$ cat config.mk
export PLATFORM = asap7
export DESIGN_NAME = traffic_light_fsm
export DESIGN_NICKNAME = d
export VERILOG_FILES = /design/src/rtl/tl_pkg.sv /design/src/rtl/tick_edge_detect.sv /design/src/rtl/traffic_light_fsm.sv
export SDC_FILE = /design/constraint.sdc
export NUM_CORES = 1
export LEC_CHECK = 0
export BUFFER_PORTS_ARGS = -buffer_cell BUFx4_ASAP7_75t_R
export CAP_MARGIN = 20
export CORE_UTILIZATION = 60
export CORNER = BC
export CTS_CLUSTER_SIZE = 20
export DETAILED_ROUTE_END_ITERATION = 12
export PLACE_DENSITY = 0.94
export RECOVER_POWER = 25
export SLEW_MARGIN = 20
export SYNTH_ARGS = -nofsm -noshare
export SYNTH_HDL_FRONTEND = slang
export SYNTH_SLANG_ARGS = --single-unit
$ cat constraint.sdc
# times in ps, capacitances in fF
create_clock -name clock_in -period 600 [get_ports clock_in]
set_clock_uncertainty 20 [all_clocks]
set_input_delay 60 -clock clock_in [delete_from_list [all_inputs] [get_ports clock_in]]
set_output_delay 60 -clock clock_in [all_outputs]
set_load 2 [all_outputs]
$ cat src/rtl/tl_pkg.sv
// Shared types and constants for the traffic light controller.
//   LAMP_*     : lamp encodings {red,yellow,green}, always one-hot
//   tl_state_e : controller state; StWalk exists only when TL_PED_WALK_EN is defined
package tl_pkg;

    localparam logic [2:0] LAMP_RED    = 3'b100;
    localparam logic [2:0] LAMP_YELLOW = 3'b010;
    localparam logic [2:0] LAMP_GREEN  = 3'b001;

    typedef enum logic [2:0] {
        StAGreen  = 3'd0,
        StAYellow = 3'd1,
        StAllRedA = 3'd2,
        StBGreen  = 3'd3,
        StBYellow = 3'd4,
`ifdef TL_PED_WALK_EN
        StAllRedB = 3'd5,
        StWalk    = 3'd6
`else
        StAllRedB = 3'd5
`endif
    } tl_state_e;

endpackage

$ cat src/rtl/tick_edge_detect.sv
// Two-flop synchroniser plus rising-edge detector for the divided tick input.
// The raw input is treated purely as data.
//   clock_in : system clock
//   reset    : asynchronous active-low reset
//   d        : raw asynchronous input
//   pulse    : one-cycle pulse per synchronised 0->1 edge
module tick_edge_detect (
    input  logic clock_in,
    input  logic reset,
    input  logic d,
    output logic pulse
);

    logic sync1_q;
    logic sync2_q;
    logic prev_q;

    always_ff @(posedge clock_in or negedge reset) begin
        if (!reset) begin
            sync1_q <= 1'b0;
            sync2_q <= 1'b0;
            prev_q  <= 1'b0;
        end else begin
            sync1_q <= d;
            sync2_q <= sync1_q;
            prev_q  <= sync2_q;
        end
    end

    assign pulse = sync2_q & ~prev_q;

endmodule

$ cat src/rtl/traffic_light_fsm.sv
// Two-road traffic light controller; road A is the main road and keeps green
// until road B has a car waiting. Phase lengths are counted in tick pulses.
// Optional pedestrian walk phase enabled by defining TL_PED_WALK_EN.
//   clock_in : system clock
//   reset    : asynchronous active-low reset
//   tick_in  : asynchronous divided square wave, one tick per rising edge
//   sa, sb   : car-present sensors, road A / road B (sa is unused)
//   ped_req  : pedestrian button (ignored unless TL_PED_WALK_EN)
//   la, lb   : road lamps {red,yellow,green}
//   walk     : pedestrian walk lamp
module traffic_light_fsm
    import tl_pkg::*;
#(
    parameter int unsigned GREEN_TICKS  = 5,
    parameter int unsigned YELLOW_TICKS = 2,
    parameter int unsigned ALLRED_TICKS = 1,
    parameter int unsigned WALK_TICKS   = 4
) (
    input  logic       clock_in,
    input  logic       reset,
    input  logic       tick_in,
    input  logic       sa,
    input  logic       sb,
    input  logic       ped_req,
    output logic [2:0] la,
    output logic [2:0] lb,
    output logic       walk
);

    localparam logic [7:0] G_LAST  = 8'(GREEN_TICKS - 1);
    localparam logic [7:0] Y_LAST  = 8'(YELLOW_TICKS - 1);
    localparam logic [7:0] AR_LAST = 8'(ALLRED_TICKS - 1);
    localparam logic [7:0] W_LAST  = 8'(WALK_TICKS - 1);

    logic       tick;
    tl_state_e  state_q, state_d;
    logic [7:0] timer_q, timer_d;
    logic [7:0] phase_last;
    logic       expired;

    // Road A has priority; its sensor carries no information for the FSM.
    logic unused_sa;
    assign unused_sa = sa;

    tick_edge_detect u_tick_edge_detect (
        .clock_in (clock_in),
        .reset    (reset),
        .d        (tick_in),
        .pulse    (tick)
    );

    function automatic logic [2:0] lamp_a(input tl_state_e s);
        case (s)
            StAGreen:  return LAMP_GREEN;
            StAYellow: return LAMP_YELLOW;
            default:   return LAMP_RED;
        endcase
    endfunction

    function automatic logic [2:0] lamp_b(input tl_state_e s);
        case (s)
            StBGreen:  return LAMP_GREEN;
            StBYellow: return LAMP_YELLOW;
            default:   return LAMP_RED;
        endcase
    endfunction

`ifdef TL_PED_WALK_EN
    logic ped_pending_q, ped_pending_d;
    logic next_green_q, next_green_d;   // 1: resume with B_GREEN after walk
    logic walk_q;
    assign walk = walk_q;
`else
    logic       unused_ped_req;
    logic [7:0] unused_w_last;
    assign unused_ped_req = ped_req;
    assign unused_w_last  = W_LAST;
    assign walk           = 1'b0;
`endif

    always_comb begin
        case (state_q)
            StAGreen, StBGreen:   phase_last = G_LAST;
            StAYellow, StBYellow: phase_last = Y_LAST;
`ifdef TL_PED_WALK_EN
            StWalk:               phase_last = W_LAST;
`endif
            default:              phase_last = AR_LAST;
        endcase

        expired = tick && (timer_q == phase_last);
        state_d = state_q;
        timer_d = tick ? timer_q + 8'd1 : timer_q;
`ifdef TL_PED_WALK_EN
        next_green_d = next_green_q;
`endif

        case (state_q)
            StAGreen: begin
                if (expired) begin
                    if (sb) state_d = StAYellow;
                    else    timer_d = timer_q;   // saturate, wait for a B car
                end
            end
            StAYellow: if (expired) state_d = StAllRedA;
            StAllRedA: begin
                if (expired) begin
                    state_d = StBGreen;
`ifdef TL_PED_WALK_EN
                    if (ped_pending_q) begin
                        state_d      = StWalk;
                        next_green_d = 1'b1;
                    end
`endif
                end
            end
            // B releases early once it has had at least one tick and is empty.
            StBGreen: begin
                if (expired || (tick && timer_q != 8'd0 && !sb)) state_d = StBYellow;
            end
            StBYellow: if (expired) state_d = StAllRedB;
            StAllRedB: begin
                if (expired) begin
                    state_d = StAGreen;
`ifdef TL_PED_WALK_EN
                    if (ped_pending_q) begin
                        state_d      = StWalk;
                        next_green_d = 1'b0;
                    end
`endif
                end
            end
`ifdef TL_PED_WALK_EN
            StWalk: if (expired) state_d = next_green_q ? StBGreen : StAGreen;
`endif
            default: state_d = StAllRedB;
        endcase

        if (state_d != state_q) timer_d = 8'd0;

`ifdef TL_PED_WALK_EN
        // A request in the entry cycle survives the clear.
        ped_pending_d = ped_pending_q | ped_req;
        if (state_d == StWalk && state_q != StWalk) ped_pending_d = ped_req;
`endif
    end

    // Lamps are registered from the next state so they always match state_q.
    always_ff @(posedge clock_in or negedge reset) begin
        if (!reset) begin
            state_q <= StAllRedB;
            timer_q <= 8'd0;
            la      <= LAMP_RED;
            lb      <= LAMP_RED;
`ifdef TL_PED_WALK_EN
            ped_pending_q <= 1'b0;
            next_green_q  <= 1'b0;
            walk_q        <= 1'b0;
`endif
        end else begin
            state_q <= state_d;
            timer_q <= timer_d;
            la      <= lamp_a(state_d);
            lb      <= lamp_b(state_d);
`ifdef TL_PED_WALK_EN
            ped_pending_q <= ped_pending_d;
            next_green_q  <= next_green_d;
            walk_q        <= (state_d == StWalk);
`endif
        end
    end

endmodule

==> run_results.csv, run 1 <==
group,metric,value,unit
finish,multi_input_area,7.20,sq um
finish,drive_gt1_frac,0.234,
logic_synthesis,synth_cell_type_count,30,
timing,slew_headroom,0.707,
timing,min_period,277,ps
logic_synthesis,synth_warnings,1,
setup_path,slowest_stage,"DFFASRHQNx1",
die,row_count,18,
global_route,grt_overflow,0,
clock_network,cts.hold.buffers_added,0,
timing,rsz0062_at_grt,"no",
setup_path,crit_fanout,13,
logic_synthesis,syn_area,16.0,sq um
route,postRouteAntennaNets,0,
timing,timing.final.max_slew_violations,0,
route,first_pass_iters,3,
finish,seqCellArea,7.58,sq um
status,outcome,"finished, final reports clean",
finish,syn_to_final_growth,16.6,%
setup_path,cp.arrival,279,ps
flow_run,drv_cap,0,
timing,fmax,3610,MHz
finish,fillCellCount,139,
clock_network,clk_latency,34,ps
die,core_area,24.9,sq um
place,dpl_cell_area,18.3,sq um
finish,diodes,0,
finish,nets,144,
power,p_leak,8.56,nW
clock_network,cts_buffers,3,
clock_network,htreeDepth,1,
logic_synthesis,ys.flop_type,"DFFASRHQNx1",
power,power.density,11600,nW/um^2
setup_path,end_kind,"flip-flop",
setup_path,crit_path_start_kind,"flip-flop",
global_route,grt_pass1_vias,999,
timing,setup_tns,0,ps
route,vias_per_cell,6.06,
place,portBuffers,9,
logic_synthesis,synth.avg_cell_area,0.144,sq um
global_route,grt_util_m2,0.154,
setup_path,critPathMaxStageDelay,76,ps
timing,period_share,0.462,
place,gp_congestion,0.471,
logic_synthesis,syn_inst,111,
clock_network,post_cts_resized,0,
place,post-dp-hpwl,176,um
die,fp.dieH,7.16,um
min_path,hp-class,"in -> reg",
finish,final_cell_mix,"DFFASRHQNx1, TIEHIx1, INVx1, AND3x1",
route,wl_per_cell,1.36,um
global_route,grt_use_m4,0.0174,
global_route,grt.busiest_layer,"M2",
timing,finalHoldViolations,0,
logic_synthesis,async_reset_ff_frac,1.00,
clock_network,clk_pin_slew,25,ps
route,drt_iter0_markers,49,
clock_network,cts_root_buffer,"BUFx2",
setup_path,path_class,"reg -> reg",
timing,setup_viol,0,
logic_synthesis,ys_ff_latch,20,
die,ios,13,
die,chipWidth,7.16,um
route,vias,1049,
clock_network,cts_buffer_depth,2,
die,die-area,51.3,sq um
finish,fin_area,18.6,sq um
timing,tightest_slew,93.8,ps
logic_synthesis,yosysSeqAreaShare,0.474,
setup_path,required,602,ps
clock_network,clock_sinks,20,
global_route,grt_first_pass_wirelength,430,um
clock_network,postCtsSetupBuffers,0,
die,initial_utilization,0.642,
global_route,grt_usage,0.0645,
setup_path,crit_chain,"INVx1, AO21x1, AO32x1, OAI21x1, OA21x2, AO21x2, AND3x1",
global_route,grt_max_degree,21,
global_route,use_m3,0.122,
route,drc,0,
power,ir_drop,3.98,mV
route,drt-total-wl,235,um
clock_network,cts_tree,"done",
flip-flops by register name (all words and copies together) (netlist names):
signal	count
timer_q	8
state_q	3
u_tick_edge_detect.prev_q	1
la	3
u_tick_edge_detect.sync2_q	1
lb	3
u_tick_edge_detect.sync1_q	1
cells by family after synthesis:
kind of cell / count (synthesis) / share of synthesized area
compound gates: 23 / 0.170
other cells: 2 / 0.00547
xor+xnor: 4 / 0.0410
simple gates: 42 / 0.240
flops: 20 / 0.474
buf+inv: 20 / 0.0702
power by group:
group          total (mW)  switching [mW]  internal, mW
Combinational      0.0893          0.0381        0.0512
Sequential         0.0966          0.0286        0.0681
Clock              0.0294          0.0152        0.0143
synthesized netlist by cell type (2+ instances only):
| library cell | count | area, sq um |
|---|---|---|
| INVx1 | 14 | 0.612 |
| OA21x2 | 5 | 0.510 |
| AOI21x1 | 2 | 0.233 |
| BUFx2 | 5 | 0.365 |
| XOR2x2 | 3 | 0.481 |
| DFFASRHQNx1 | 20 | 7.58 |
| AND3x1 | 14 | 1.22 |
| AND2x2 | 6 | 0.525 |
| AO21x1 | 5 | 0.437 |
| OR4x1 | 2 | 0.204 |
| OAI21x1 | 3 | 0.350 |
| NAND2x1 | 8 | 0.700 |
| OR3x1 | 4 | 0.350 |
| OR2x2 | 2 | 0.175 |
| AOI211x1 | 2 | 0.350 |
| AND5x1 | 2 | 0.233 |
layer usage:
metal / vias up / share of wire / wire, um
M3: 64 / 0.49 / 116
M4: 9 / 0.11 / 25
M1: 407 / - / -
M2: 569 / 0.35 / 82
M6: 0 / 0 / 0
M5: 0 / 0.043 / 10
M7: - / 0 / 0
final timing paths:
| check | from | endpoint | slack (ps) | depth (start not counted) |
|---|---|---|---|---|
| max | state_q[0] | timer_q[2] | 323 | 7 |
| min | tick_in | u_tick_edge_detect.sync1_q | 6 | 1 |
| max reg2reg | state_q[0] | timer_q[2] | 323 | 7 |
| min reg2reg | u_tick_edge_detect.sync1_q | u_tick_edge_detect.sync2_q | 12 | 1 |
| max in group asynchronous | reset | lb[2] | 511 | 1 |
| min in group asynchronous | reset | la[0] | 10 | 1 |
critical path, delay by kind of cell (launching register included):
| kind | cells | cell delay, ps |
|---|---|---|
| flops | 1 | 76 |
| buf+inv | 1 | 31 |
| compound gates | 5 | 113 |
| simple gates | 1 | 21 |
layout make-up:
| class | instances | share of cell area |
|---|---|---|
| tap | 36 | 0.0563 |
| tie | 21 | 0.0493 |
| timing repair buffer | 9 | 0.0477 |
| sequential | 20 | 0.407 |
| multi-input combinational | 69 | 0.386 |
| inverter | 14 | 0.0328 |
| clock buffer | 4 | 0.0211 |
stage by stage:
stage / utilization / hold slack [ps] / setup slack [ps] / instances / power (mW)
3_5_place_dp: 0.733 / 11.7 / 328 / 169 / 0.187
5_1_grt: 0.748 / 4.62 / 314 / 173 / 0.224
3_3_place_gp: 0.733 / 11.9 / 331 / 169 / 0.185
4_1_cts: 0.749 / 6.81 / 325 / 173 / 0.216
2_1_floorplan: - / 10.8 / 372 / 130 / 0.174
6_report: 0.748 / 6.44 / 323 / 173 / 0.215
Power figures use the tool's default switching activity.
==> run 2, diff against run 1 <==
--- a/config.mk
+++ b/config.mk
@@ -7,11 +7,11 @@
 export LEC_CHECK = 0
 export BUFFER_PORTS_ARGS = -buffer_cell BUFx4_ASAP7_75t_R
 export CAP_MARGIN = 20
-export CORE_UTILIZATION = 60
+export CORE_UTILIZATION = 57
 export CORNER = BC
 export CTS_CLUSTER_SIZE = 20
 export DETAILED_ROUTE_END_ITERATION = 12
-export PLACE_DENSITY = 0.94
+export PLACE_DENSITY = 0.9
 export RECOVER_POWER = 25
 export SLEW_MARGIN = 20
 export SYNTH_ARGS = -nofsm -noshare
==> constraint.sdc (replaced) <==
# times in ps, capacitances in fF
create_clock -name clock_in -period 280 [get_ports clock_in]
set_clock_uncertainty 20 [all_clocks]
set_input_delay 28 -clock clock_in [delete_from_list [all_inputs] [get_ports clock_in]]
set_output_delay 28 -clock clock_in [all_outputs]
set_load 2 [all_outputs]
==> run 2 against run 1 <==
Against the previous run:
- via count up 8.8%
- design area up 3.8%
- clock power up 110%
- setup slack worse by 290 ps
- maximum frequency up 12%
- register-to-register slack worse by 290 ps
==> run_results.csv, run 2 (same netlist as run 1, synthesis figures left out) <==
group,metric,value,unit
timing,tightest_slew,68.9,ps
place,gp_congestion,0.466,
die,ios,13,
clock_network,cts_buffers,3,
route,route.m3.wl,125,um
timing,rsz0062_at_grt,"no",
timing,period_share,0.885,
clock_network,cts_buffer_depth,2,
setup_path,cp.arrival,249,ps
timing,slew_headroom,0.785,
finish,fillCellCount,148,
power,switchingPower,0.178,mW
global_route,grt_max_degree,21,
min_path,hp-class,"in -> async",
die,core_area,26.9,sq um
timing,setup_tns,0,ps
power,p_int,0.292,mW
die,row_count,19,
finish,final_cell_mix,"DFFASRHQNx1, TIEHIx1, INVx1, AND3x1, BUFx4",
route,wl_per_cell,1.34,um
die,die-area,53.2,sq um
route,drc,0,
status,outcome,"finished, final reports clean",
die,chipWidth,7.30,um
die,initial_utilization,0.595,
timing,fmax,4040,MHz
clock_network,cts_tree,"done",
clock_network,htreeDepth,1,
finish,largest_reg_flops,8,
timing,finalHoldViolations,0,
power,p_leak,9.11,nW
place,dp.cells,174,
finish,nets,152,
finish,fin_util,0.721,
finish,top_register,"timer_q",
route,first_pass_iters,2,
power,ir_drop,10.2,mV
setup_path,end_kind,"flip-flop",
finish,drive_gt1_frac,0.276,
global_route,grt_first_pass_wirelength,435,um
timing,timing.final.max_slew_violations,0,
finish,finalNonFillerCells,183,
clock_network,cts_root_buffer,"BUFx2",
clock_network,clk_pin_slew,24,ps
power,pwr-share-seq,0.399,
route,route.layer.m2.wl,86,um
power,p_comb_frac,0.467,
finish,diodes,0,
finish,syn_to_final_growth,21.1,%
global_route,grt_pass1_vias,1038,
setup_path,required,282,ps
clock_network,clk_latency,34,ps
timing,setup_viol,0,
power,power_frac_clock,0.134,
route,drt_iter0_markers,32,
setup_path,crit_path_start_kind,"flip-flop",
place,post-dp-hpwl,180,um
setup_path,path_class,"reg -> reg",
route,routed-wl-m4,27,um
global_route,grt_overflow,0,
route,vias,1141,
route,drt-total-wl,245,um
die,fp.dieH,7.30,um
route,postRouteAntennaNets,0,
power,power.density,24300,nW/um^2
power,netSwitchingFraction,0.378,
flow_run,drv_cap,0,
clock_network,postCtsSetupBuffers,0,
clock_network,clock_sinks,20,
place,portBuffers,9,
timing,min_period,248,ps
global_route,grt_usage,0.0633,
setup_path,crit_fanout,14,
route,vias_per_cell,6.23,
-- run 2: cell types whose count changed in the layout (fill, tap and decap cells not counted), sizes merged --
cell,delta
BUF,+8
-- run 2: power by group through the flow --
| stage | Sequential, mW | Combinational, mW | Clock [mW] |
|---|---|---|---|
| global placement | 0.189 | 0.214 | 0 |
| finish | 0.187 | 0.220 | 0.0631 |
| global route | 0.190 | 0.229 | 0.0672 |
| floorplan | 0.176 | 0.196 | 0 |
| detailed placement | 0.190 | 0.217 | 0 |
| CTS | 0.187 | 0.219 | 0.0638 |
-- run 2: final cells by class --
type | instances | area (sq um) | share of cell area
multi-input cells | 69 | 7.20 | 0.372
repair buffers | 17 | 1.55 | 0.0798
tie cells | 21 | 0.919 | 0.0474
well taps | 38 | 1.11 | 0.0572
flip-flops and latches | 20 | 7.58 | 0.392
inverters | 14 | 0.612 | 0.0316
clock buffers | 4 | 0.394 | 0.0203
-- run 2: per-layer routing --
metal | GRT usage | vias to the layer above | share of wire
M7 | 0 | - | 0
M6 | 0 | 0 | 0
M5 | 0.0224 | 0 | 0.024
M4 | 0.0171 | 10 | 0.11
M3 | 0.128 | 80 | 0.51
M2 | 0.144 | 628 | 0.35
M1 | - | 423 | -
-- run 2: path summary, 6_finish.rpt --
check	startpoint	end	slack [ps]	cells after the start
hold reg to reg	u_tick_edge_detect.sync1_q	u_tick_edge_detect.sync2_q	12	1
min in group clock_in	tick_in	u_tick_edge_detect.sync1_q	11	4
hold / removal	reset	la[0]	5	3
setup / recovery	state_q[2]	timer_q[2]	32	8
max in group asynchronous	reset	state_q[0]	196	3
setup reg to reg	state_q[2]	timer_q[2]	32	8
-- run 2: what timing repair did --
item | 4_1_cts | 5_1_grt
hold endpoints to repair | 21 | 0
hold buffers | 5 | 0
gates resized for setup | 0 | 0
-- run 2: metrics by stage --
step                area (sq um)  setup WS [ps]  power, mW  hold WS [ps]
floorplan                   16.8           52.2      0.372         -17.8
global placement            18.6           40.4      0.403          11.8
detailed placement          18.6           38.0      0.407          12.2
CTS                         19.4           34.6      0.470          7.26
global route                19.4           24.5      0.486          4.44
finish                      19.4           32.2      0.470          5.14
-- run 2: worst max-delay path, cell delays in order (launching register included) --
cell	delay, ps
DFFASRHQNx1	48
BUFx3	26
INVx1	20
AND3x1	17
OA21x2	19
OAI21x1	23
OA21x2	21
AO21x2	19
AND3x1	21
==> run 3, diff against run 2 <==
--- a/config.mk
+++ b/config.mk
@@ -7,13 +7,16 @@
 export LEC_CHECK = 0
 export BUFFER_PORTS_ARGS = -buffer_cell BUFx4_ASAP7_75t_R
 export CAP_MARGIN = 20
-export CORE_UTILIZATION = 57
+export CORE_UTILIZATION = 58
 export CORNER = BC
 export CTS_CLUSTER_SIZE = 20
 export DETAILED_ROUTE_END_ITERATION = 12
-export PLACE_DENSITY = 0.9
+export PLACE_DENSITY = 0.91
 export RECOVER_POWER = 25
 export SLEW_MARGIN = 20
 export SYNTH_ARGS = -nofsm -noshare
 export SYNTH_HDL_FRONTEND = slang
+export SYNTH_HIERARCHICAL = 1
+export SYNTH_MINIMUM_KEEP_SIZE = 0
 export SYNTH_SLANG_ARGS = --single-unit
+export TNS_END_PERCENT = 30
==> run 3 against run 2 <==
Against the previous run:
- clock power decreased by 19%
- sequential power decreased by 16%
- global-route usage increased by 0.20 points
- maximum frequency decreased by 7.2%
- sequential share of layout area decreased by 2.8 points
- wire length increased by 15%
- via count increased by 4.0%
- count of clock-buffer cells in the layout decreased by 1
- die area increased by 6.3%
==> run_results.csv, run 3 <==
group,metric,value,unit
clock_network,cts_tree,"done",
setup_path,path_class,"reg -> reg",
logic_synthesis,ys.flop_type,"DFFASRHQNx1",
die,die-area,56.6,sq um
setup_path,required,282,ps
setup_path,crit_chain,"NAND2x1, OR4x1, AND3x1, AOI211x1, BUFx3, OAI21x1, AO221x1, AND4x2",
finish,final_cell_mix,"DFFASRHQNx1, TIEHIx1, NAND2x1, INVx1",
route,first_pass_iters,3,
place,portBuffers,9,
finish,diodes,0,
die,core_area,29.5,sq um
logic_synthesis,syn_inst,127,
die,fp.dieH,7.52,um
clock_network,cts_buffer_depth,2,
global_route,grt_first_pass_wirelength,483,um
timing,slew_headroom,0.784,
timing,period_share,0.953,
logic_synthesis,syn_area,17.7,sq um
setup_path,slowest_stage,"DFFASRHQNx1",
clock_network,cts_buffers,3,
status,outcome,"finished, final reports clean",
power,ir_drop,8.85,mV
finish,drive_gt1_frac,0.308,
min_path,hp-class,"in -> async",
logic_synthesis,synth_area_leaders,"DFFASRHQNx1, NAND2x1, AND3x1",
power,switchingPower,0.171,mW
timing,rsz0062_at_grt,"no",
logic_synthesis,yosys.area.top_type,"DFFASRHQNx1",
route,vias,1187,
logic_synthesis,yosysSeqAreaShare,0.428,
route,drt_iter0_markers,40,
timing,whs,4.96,ps
timing,finalHoldViolations,0,
clock_network,clk_latency,35,ps
place,gp_congestion,0.483,
global_route,grt_overflow,0,
setup_path,crit_fanout,8,
clock_network,cts_root_buffer,"BUFx2",
flow_run,drv_cap,0,
route,vias_per_cell,5.96,
global_route,grt_usage,0.0653,
power,power,0.407,mW
logic_synthesis,synth_top_cell_area_share,0.428,
power,p_comb_frac,0.487,
timing,min_period,267,ps
route,wl_per_cell,1.42,um
setup_path,crit_path_start_kind,"flip-flop",
setup_path,end_kind,"flip-flop",
timing,setup_viol,0,
setup_path,cp.arrival,269,ps
finish,nets,166,
power,p_leak,10.6,nW
finish,top_register,"timer_q",
timing,fmax,3750,MHz
power,power_frac_clock,0.125,
route,drt-total-wl,282,um
die,ios,13,
global_route,grt_pass1_vias,1154,
route,routed-wl-m4,22,um
logic_synthesis,yosysMostFrequentCell,"DFFASRHQNx1",
power,netSwitchingFraction,0.419,
power,p_int,0.236,mW
power,power.density,19500,nW/um^2
finish,largest_reg_flops,8,
logic_synthesis,async_reset_ff_frac,1.00,
logic_synthesis,ys_ff_latch,20,
clock_network,clock_sinks,20,
clock_network,postCtsSetupBuffers,0,
clock_network,post_cts_resized,0,
logic_synthesis,synth_warnings,33,
timing,timing.final.max_slew_violations,0,
global_route,grt_max_degree,21,
die,initial_utilization,0.601,
route,route.layer.m2.wl,91,um
timing,setup_tns,0,ps
place,post-dp-hpwl,222,um
power,pwr-share-seq,0.388,
finish,syn_to_final_growth,17.7,%
setup_path,critPathMaxStageDelay,68,ps
route,postRouteAntennaNets,0,
timing,tightest_slew,69.0,ps
clock_network,htreeDepth,1,
logic_synthesis,synth_cell_type_count,29,
clock_network,clk_pin_slew,25,ps
logic_synthesis,synth.avg_cell_area,0.139,sq um
route,drc,0,
logic_synthesis,netlist_top_cells_count,"DFFASRHQNx1, NAND2x1, INVx1",
route,route.m3.wl,155,um
die,chipWidth,7.52,um
die,row_count,20,
==> run 3: changes by cell type after synthesis, sizes merged, moves of 2 or more <==
cell / delta
AND3: -5
AND4: +2
AND5: -2
AO21: -3
AO221: +3
AOI21: +2
BUF: +2
NAND2: +4
NOR2: +3
OA211: +5
OAI21: +3
OR4: +5
==> run 3: kinds of logic (layout without fill, tap and decap cells) <==
logic type      after synthesis  count (layout)  synth area share
flops                        20              20             0.428
xor+xnor                      4               4            0.0371
compound gates               27              27             0.178
simple gates                 50              50             0.264
other cells                   3              21           0.00741
buf+inv                      23              37            0.0857
==> run 3: worst max-delay path, delay by kind of cell, from the launching register on <==
family                 cells  cell delay, ps
AND/OR/NAND/NOR            4              87
flip-flops                 1              68
AO/OA/AOI/OAI              3              53
buffers and inverters      1              26
==> run 3: path summary, 6_finish.rpt <==
check | from | cells past startpoint | slack [ps] | end
worst max-delay path | state_q[1] | 8 | 13 | la[0]
worst min-delay path | reset | 3 | 5 | state_q[1]
worst min register to register | u_tick_edge_detect/sync1_q | 1 | 12 | u_tick_edge_detect/sync2_q
max in group asynchronous | reset | 3 | 196 | lb[2]
min in group clock_in | sb | 3 | 10 | la[1]
worst max register to register | state_q[1] | 8 | 13 | la[0]
==> run 3: routing by layer <==
metal,up-vias,global-route usage,share of wire
M1,472,-,-
M2,645,0.131,0.32
M3,56,0.138,0.55
M4,14,0.0173,0.078
M5,0,0.0330,0.046
M6,0,0,0
M7,-,0,0
==> run 3: power by group through the flow <==
| stage | Sequential, mW | Combinational (mW) | Clock, mW |
|---|---|---|---|
| 6_report | 0.158 | 0.198 | 0.0510 |
| 5_1_grt | 0.160 | 0.206 | 0.0550 |
| 4_1_cts | 0.158 | 0.198 | 0.0520 |
| 3_5_place_dp | 0.161 | 0.196 | 0 |
| 3_3_place_gp | 0.160 | 0.191 | 0 |
| 2_1_floorplan | 0.150 | 0.178 | 0 |
==> run 3: area by class of cell <==
class | instances | area (sq um)
fill | 157 | 8.62
clock inverter | 1 | 0.0729
sequential | 20 | 7.58
tie | 21 | 0.919
clock buffer | 3 | 0.219
timing repair buffer | 18 | 1.63
inverter | 15 | 0.773
multi-input combinational | 81 | 8.47
tap | 40 | 1.17
==> run 3: what timing repair did <==
item / 4_1_cts / 5_1_grt
setup endpoints to repair: 0 / 0
hold buffers: 5 / 0
endpoints found under the hold margin: 21 / 0
==> run 3: metrics by stage <==
stage,utilization,setup WS (ps),instances,area [sq um]
3_5_place_dp,0.685,18.9,190,20.2
5_1_grt,0.707,7.52,199,20.8
6_report,0.707,13.1,199,20.8
2_1_floorplan,-,14.2,145,18.5
4_1_cts,0.707,15.0,199,20.8
3_3_place_gp,0.685,25.2,190,20.2
